===== config.mk =====
export PLATFORM = ihp-sg13g2
export DESIGN_NAME = alu_arbiter
export DESIGN_NICKNAME = d
export VERILOG_FILES = /design/src/rtl/alu_arbiter_pkg.sv /design/src/rtl/alu_arbiter_rr_arb2.sv /design/src/rtl/alu_arbiter.sv
export SDC_FILE = /design/constraint.sdc
export NUM_CORES = 1
export LEC_CHECK = 0
export BUFFER_PORTS_ARGS = -buffer_cell sg13g2_buf_4
export CAP_MARGIN = 30
export CORE_UTILIZATION = 35
export CTS_CLUSTER_SIZE = 5
export DETAILED_ROUTE_END_ITERATION = 10
export GPL_ROUTABILITY_DRIVEN = 0
export MAX_ROUTING_LAYER = Metal4
export PLACE_DENSITY = 0.52
export SYNTH_ARGS = -nofsm -noshare
export SYNTH_HDL_FRONTEND = slang
export SYNTH_SLANG_ARGS = --single-unit
export TNS_END_PERCENT = 30

===== constraint.sdc =====
create_clock -name clk_i -period 2.9 [get_ports clk_i]
set_clock_uncertainty 0.05 [all_clocks]
set_input_delay 0.29 -clock clk_i [delete_from_list [all_inputs] [get_ports clk_i]]
set_output_delay 0.29 -clock clk_i [all_outputs]
set_load 0.005 [all_outputs]

===== src/rtl/alu_arbiter_pkg.sv =====
// Shared definitions for the two-requester ALU arbiter: op codes, FSM states and
// the ALU evaluation function.
package alu_arbiter_pkg;

    localparam int unsigned AluWidth   = 32;
    localparam int unsigned ShAmtWidth = 5;

    typedef enum logic [2:0] {
        AluAdd  = 3'b000,
        AluSub  = 3'b001,
        AluAnd  = 3'b010,
        AluOr   = 3'b011,
        AluXor  = 3'b100,
        AluRsvd = 3'b101,
        AluSll  = 3'b110,
        AluSrl  = 3'b111
    } alu_op_e;

    typedef enum logic [1:0] {
        StIdle = 2'b00,
        StExec = 2'b01,
        StResp = 2'b10
    } state_e;

    function automatic logic [AluWidth-1:0] alu_eval(input logic [AluWidth-1:0] a,
                                                     input logic [AluWidth-1:0] b,
                                                     input alu_op_e             op);
        logic [ShAmtWidth-1:0] sh;
        logic [AluWidth-1:0]   res;
        sh = b[ShAmtWidth-1:0];
        case (op)
            AluAdd:  res = a + b;
            AluSub:  res = a - b;
            AluAnd:  res = a & b;
            AluOr:   res = a | b;
            AluXor:  res = a ^ b;
            AluSll:  res = a << sh;
            AluSrl:  res = a >> sh;
            default: res = '0;
        endcase
        return res;
    endfunction

endpackage


===== src/rtl/alu_arbiter_rr_arb2.sv =====
// Two-input round-robin arbiter; on a tie the requester not granted last wins.
module alu_arbiter_rr_arb2 (
    input  logic [1:0] valid_i,
    input  logic       last_grant_i,
    output logic [1:0] grant_o
);

    always_comb begin
        grant_o = 2'b00;
        unique case (valid_i)
            2'b01:   grant_o = 2'b01;
            2'b10:   grant_o = 2'b10;
            2'b11:   grant_o = last_grant_i ? 2'b01 : 2'b10;
            default: grant_o = 2'b00;
        endcase
    end

endmodule


===== src/rtl/alu_arbiter.sv =====
// Shares one ALU between two valid/ready requesters: accept, execute for one
// cycle, then hold the registered result until the owner takes it.
module alu_arbiter
    import alu_arbiter_pkg::*;
#(
    parameter int unsigned Width = AluWidth
) (
    input  logic             clk_i,
    input  logic             rst_i,
    input  logic             req0_valid_i,
    input  logic             req1_valid_i,
    output logic             req0_ready_o,
    output logic             req1_ready_o,
    input  logic [Width-1:0] req0_a_i,
    input  logic [Width-1:0] req0_b_i,
    input  logic [Width-1:0] req1_a_i,
    input  logic [Width-1:0] req1_b_i,
    input  logic [2:0]       req0_op_i,
    input  logic [2:0]       req1_op_i,
    output logic             resp0_valid_o,
    output logic             resp1_valid_o,
    input  logic             resp0_ready_i,
    input  logic             resp1_ready_i,
    output logic [Width-1:0] resp_result_o,
    output logic             resp_zero_o,
    output logic             busy_o
);

    state_e           state_q, state_d;
    logic             last_grant_q, last_grant_d;
    logic             owner_q, owner_d;
    logic [Width-1:0] a_q, a_d, b_q, b_d;
    alu_op_e          op_q, op_d;
    logic [Width-1:0] result_q, result_d;
    logic             zero_q, zero_d;
    logic             busy_q;

    logic [1:0]       req_valid;
    logic [1:0]       grant;
    logic [1:0]       req_ready;
    logic [1:0]       resp_ready;
    logic [Width-1:0] alu_result;

    assign req_valid  = {req1_valid_i, req0_valid_i};
    assign resp_ready = {resp1_ready_i, resp0_ready_i};

    alu_arbiter_rr_arb2 u_rr_arb2 (
        .valid_i      (req_valid),
        .last_grant_i (last_grant_q),
        .grant_o      (grant)
    );

    assign alu_result = alu_eval(a_q, b_q, op_q);

    always_comb begin
        state_d      = state_q;
        last_grant_d = last_grant_q;
        owner_d      = owner_q;
        a_d          = a_q;
        b_d          = b_q;
        op_d         = op_q;
        result_d     = result_q;
        zero_d       = zero_q;
        req_ready    = 2'b00;

        unique case (state_q)
            StIdle: begin
                // Ready is withheld during the reset cycle.
                if (!rst_i) begin
                    req_ready = grant;
                end
                if (|(req_valid & req_ready)) begin
                    owner_d      = grant[1];
                    last_grant_d = grant[1];
                    a_d          = grant[1] ? req1_a_i : req0_a_i;
                    b_d          = grant[1] ? req1_b_i : req0_b_i;
                    op_d         = alu_op_e'(grant[1] ? req1_op_i : req0_op_i);
                    state_d      = StExec;
                end
            end
            StExec: begin
                if (op_q == AluRsvd) begin
                    result_d = '0;
                    zero_d   = 1'b1;
                end else begin
                    result_d = alu_result;
                    zero_d   = (alu_result == '0);
                end
                state_d = StResp;
            end
            StResp: begin
                if (resp_ready[owner_q]) begin
                    state_d = StIdle;
                end
            end
            default: state_d = StIdle;
        endcase
    end

    always_ff @(posedge clk_i) begin
        if (rst_i) begin
            state_q      <= StIdle;
            last_grant_q <= 1'b1;
            owner_q      <= 1'b0;
            a_q          <= '0;
            b_q          <= '0;
            op_q         <= AluAdd;
            result_q     <= '0;
            zero_q       <= 1'b0;
            busy_q       <= 1'b0;
        end else begin
            state_q      <= state_d;
            last_grant_q <= last_grant_d;
            owner_q      <= owner_d;
            a_q          <= a_d;
            b_q          <= b_d;
            op_q         <= op_d;
            result_q     <= result_d;
            zero_q       <= zero_d;
            busy_q       <= (state_d != StIdle);
        end
    end

    assign req0_ready_o  = req_ready[0];
    assign req1_ready_o  = req_ready[1];
    assign resp0_valid_o = (state_q == StResp) && !owner_q;
    assign resp1_valid_o = (state_q == StResp) && owner_q;
    assign resp_result_o = result_q;
    assign resp_zero_o   = zero_q;
    assign busy_o        = busy_q;

endmodule


After elaboration in Yosys (flattened, before gate mapping)
Index checks and enable logic that the tools add are counted.
Word-level totals
  flip-flop bits (word level): 105
  output and inout bits: 38
  word-level logic and storage cells: 55
Operators by class
  add/sub/neg operators: 2
  magnitude comparators: 1
  equality and inequality tests: 12
  shift operators: 2
  multiplexer cells: 16
  bitwise logic cells: 4
  reductions and logical operators: 9
Operator list (count)
  one-hot mux 32 bit (7 select lines): 1
  2-to-1 mux 32 bit: 3
  adder 32 bit: 1
  bitwise AND 32 bit: 1
  zero test 32 bit: 1
  bitwise OR 32 bit: 1
  << shifter 32 x 5 -> 32 bit: 1
  >> shifter 32 x 5 -> 32 bit: 1
  subtractor 32 bit: 1
  XOR 32 bit: 1
  == test 3 bit, second input constant: 4
  2-to-1 mux 2 bit: 6
  one-hot mux 2 bit (3 select lines): 2
  == test 2 bit, second input constant: 3
  == test 3 x 2 -> 1 bit, second input constant: 2
  == test 2 x 1 -> 1 bit, second input constant: 2
  == test 3 x 1 -> 1 bit, second input constant: 1
  zero test 3 bit: 1
  2-to-1 mux 1 bit: 3
  2-to-1 mux 3 bit: 1
  bitwise AND 2 bit: 1
  logical AND 1 bit: 2
  zero test 2 bit: 1
  < comparator 1 x 2 -> 1 bit, second input constant: 1
  other kinds (4): 4

Depth between registers and ports, before layout
  word-level depth: 9
  gate-level depth with buffers: 25

Cells and area by module
A second synthesis with hierarchy kept.
Unflattened totals
  cells, all modules: 1969
  area, all modules: 25561.5 µm²
Modules (own cells, without submodules)
  alu_arbiter: times used 1, cells an instance 1965, area an instance 25528.8 µm², seq. area each 5143.8 µm²
  alu_arbiter_rr_arb2: times used 1, cells an instance 4, area an instance 32.7 µm², seq. area each 0.0 µm²

Worst setup path before layout
No wires, ideal clock.
  path type: register to register
  start: register b_q[0]
  end: register zero_q (netlist: resp_zero_o)
  data arrival time: 2.902 ns
  required time: 2.721 ns
  setup slack: -0.182 ns
  stages on the path, launching flop included: 17
  buffers on the path: 5
  period minus slack after synthesis: 3.082 ns
  cell sequence: dfrbpq_1 -> buf_4 -> buf_2 -> buf_1 -> buf_1 -> buf_1 -> mux4_1 -> and2_1 -> a21oi_1 -> o21ai_1 -> a22oi_1 -> nand2_1 -> nor4_2 -> and4_2 -> and4_1 -> nand4_1 -> o21ai_1
On the way
  word-level cells in the longest chain between the ends: 4
  elaborated cells on any way between the ends: 10
  those cells by class: 2 x add/sub; 2 x shift; 2 x mux; 3 x bitwise; 1 x reduce/logical
RTL lines
  start: declaration: line alu_arbiter.sv:32  | logic [Width-1:0] a_q, a_d, b_q, b_d;
  start signal: assignment: line alu_arbiter.sv:106  | b_q <= '0;
  start signal: assignment: line alu_arbiter.sv:116  | b_q <= b_d;
  subtractor 32 bit (tied with other cells): line alu_arbiter_pkg.sv:33  | AluSub: res = a - b;
  one-hot mux 32 bit (7 select lines) (*): line alu_arbiter_pkg.sv:31  | case (op)
  zero test 32 bit (*): line alu_arbiter.sv:87  | zero_d = (alu_result == '0);
  2-to-1 mux 1 bit (*): line alu_arbiter.sv:82  | if (op_q == AluRsvd) begin
  end signal: assignment: line alu_arbiter.sv:119  | zero_q <= zero_d;
  end: declaration: line alu_arbiter.sv:35  | logic zero_q, zero_d;
Every way passes the cells marked *; elsewhere a longest branch is shown, timed or not.
A chain may end at the register's enable or synchronous reset.

Worst setup path in the final report
  start: register b_q[3]
  end: register zero_q (netlist: resp_zero_o)
The elaborated chain is that of the path after synthesis.

==> flow_metrics.tcl <==
set metrics [dict create \
    status "finished, violations left" \
    failed_checks "fanout limit, setup timing" \
    finalCritPeriodShare 1.11 \
    arrival_ns 3.37 \
    die_h_um 301 \
    power_frac_comb 0.524 \
    wirelength_um 75600 \
    place_area_um2 30400 \
    grt_usage 0.149 \
    synth_comb_area_leader "simple AND/OR/NAND/NOR gates" \
    yosysWarningCount 1 \
    start_util 0.353 \
    drive_above_1_share 0.127 \
    swShare 0.365 \
    ys_seq_elements 105 \
    coreArea_um2 70200 \
    postSynthCellCount 1881 \
    antenna_cells 0 \
    clock_power_share 0.172 \
    fin_cells 2594 \
    ys_seq_area_frac 0.207 \
    syn-cell-area_um2 24800 \
    utilization 0.449 \
    p_sw_w 0.00282 \
    wl_per_cell_um 29.2 \
    rows 70 \
    dpl.hpwl_um 64600 \
    drc 0 \
    port_buffers 177 \
    area_growth_syn_to_layout_pct 27.2 \
    required_ns 3.04 \
    layout_setup_ws_ns -0.329 \
    setup_viol 6 \
    cap_violations 0 \
    grt.overflow.total 0 \
    synth-compound-area-share 0.178 \
    cts_buffers 17 \
    synth_xor_area_frac 0.0638 \
    worst_slew_pin_slew_ns 0.370 \
    leakagePower_nw 2560 \
    post-route-cell-area_um2 31500 \
    ys.flop_type "dfrbpq_1" \
    path_clk_slew_ns 0.03 \
    synth_cell_type_count 47 \
    timing.fmax_ghz 0.310 \
    setup.worst_path.start_class "register" \
    grt_setup_unrepaired "true" \
    hold_viol 0 \
    antenna_found_initial 0 \
    die_x_um 301 \
    fin_nets 2729 \
    hp-class "input pin to register" \
    power_density_nw_per_um2 245 \
    htreeDepth 4 \
    clk_latency_ns 0.31 \
    placedCellCount 2542 \
    die-area_um2 90700 \
    path_max_fanout 6 \
    fin_crit_ns 3.23 \
    drv_fanout 1 \
    drtAntennaViolNets 0 \
    slew_violations 0 \
    viasPerCell 6.08 \
    tapCellCount 0 \
    synthSimpleGateAreaFrac 0.254 \
    vias 15800 \
    end_kind "register" \
    first_global_vias 16000 \
    drt_first_pass_iters 5 \
    irDropWorstVdd_uv 4850 \
    grt_pass1_wl_um 112000 \
    clock_path_buffers 2 \
    slew_headroom 0.852 \
    seqPwrFrac 0.303 \
    p_int_w 0.00489 \
    grt_max_degree 17 \
    syn_area_per_cell_um2 13.2 \
    muxShareOfSynthArea 0.178 \
    io_pins 178 \
    drt_iter0_drc 1014 \
    clockRootBuffer "buf_8" \
    cts_sinks 105 \
    crit_type "register to register" \
    cts_tree "done" \
]
cell usage after synthesis (all sizes together), types with 6 or more instances:
cell    instances  area share
nor2          292       0.086
buf           252        0.11
a21oi         159       0.059
o21ai         142       0.052
nand2         141       0.042
mux2          134       0.098
dfrbpq        105        0.21
nor3          104       0.039
a221oi         61       0.036
xnor2          61       0.036
mux4           52       0.080
a22oi          51       0.022
and2           50       0.018
inv            50       0.011
nand3          48       0.018
xor2           48       0.028
nand4          23       0.010
nand2b         22      0.0083
a21o           17      0.0087
nor4           13      0.0070
or2            13      0.0049
and3           11      0.0056
nor2b          11      0.0042
and4            6      0.0037
or3             6      0.0031
cell type report:
class                           count  area, µm²
Tie cell                          105        762
Multi-Input combinational cell   1473      16800
Timing Repair Buffer              837       7780
Fill cell                        4526      38700
Sequential cell                   105       5150
Clock inverter                      7       38.1
Inverter                           50        281
Clock buffer                       17        749
registers in the layout, indices dropped and copies added, names as in the netlist:
| register | count |
|---|---|
| busy_o | 1 |
| resp_zero_o | 1 |
| state_q | 2 |
| op_q | 3 |
| last_grant_q | 1 |
| resp_result_o | 32 |
| b_q | 32 |
| a_q | 32 |
| owner_q | 1 |
per-stage QoR:
stage	worst slack [ns]	TNS, ns	total power (W)	hold slack (ns)
after CTS	-0.211	-0.902	0.00767	0.146
final	-0.329	-1.59	0.00772	0.172
after floorplan	0.00997	0	0.00480	0.224
after global routing	-0.541	-3.42	0.00818	0.148
after global placement	-0.294	-0.922	0.00623	0.247
after detailed placement	-0.504	-1.41	0.00626	0.249
final timing paths:
path / slack (ns) / startpoint / cells past startpoint / endpoint
worst min-delay path: 0.17 / rst_i / 3 / last_grant_q
worst max-delay path: -0.33 / b_q[3] / 23 / resp_zero_o
worst min register to register: 0.26 / resp_result_o[23] / 2 / resp_result_o[23]
worst max register to register: -0.33 / b_q[3] / 23 / resp_zero_o
worst max-delay path, stage by stage (launching register included):
cell	delay [ns]
dfrbpq_2	0.20
nor4_2	0.22
buf_2	0.15
o21ai_1	0.05
a221oi_1	0.19
buf_1	0.13
a21oi_2	0.03
o21ai_1	0.10
a221oi_1	0.15
buf_2	0.14
o21ai_1	0.17
nand4_1	0.15
a22oi_1	0.17
buf_1	0.12
a21oi_2	0.06
nor4_1	0.23
nor4_2	0.10
buf_2	0.11
buf_1	0.07
nand3_1	0.04
nand3_1	0.08
mux2_2	0.16
nand4_1	0.11
o21ai_1	0.11
logic make-up (layout without fill, tap and decap cells):
group / count (synthesis) / after routing
simple gates: 748 / 748
compound gates: 430 / 430
buf+inv: 302 / 911
mux: 186 / 186
xor+xnor: 109 / 109
flops: 105 / 105
other cells: 1 / 105
routing by layer:
metal / up-vias / wire, µm / GRT usage
Metal2: 7232 / 34600 / 0.237
Metal1: 8017 / - / -
Metal4: 0 / 3540 / 0.00348
Metal5: - / 0 / -
Metal3: 514 / 37500 / 0.194
repair_timing:
action | in CTS | in global routing
setup buffers | 23 | 6
endpoints found under the setup margin | 6 | 14
resized for setup | 21 | 10
hold buffers | 0 | 0
pin swaps | 21 | 18
power groups by stage:
| stage | registers [W] | logic [W] | clock network [W] |
|---|---|---|---|
| 6_report | 0.00234 | 0.00405 | 0.00133 |
| 5_1_grt | 0.00236 | 0.00440 | 0.00142 |
| 4_1_cts | 0.00234 | 0.00396 | 0.00136 |
| 3_5_place_dp | 0.00236 | 0.00390 | 0 |
| 3_3_place_gp | 0.00236 | 0.00387 | 0 |
| 2_1_floorplan | 0.00226 | 0.00254 | 0 |
layout by cell type (no fill, tap or decap), types with 49 or more instances in the layout:
cell	synthesis	final
nor3_1	101	97
dfrbpq_1	105	104
o21ai_1	142	142
tiehi	1	105
a21oi_1	156	152
a221oi_1	61	61
mux4_1	52	52
buf_4	18	187
and2_1	49	49
buf_2	20	65
nand2_1	138	137
buf_1	181	571
inv_1	47	54
nor2_1	289	286
xnor2_1	61	61
a22oi_1	51	51
mux2_1	131	131
Note: power is estimated with default switching activity, not from simulation.
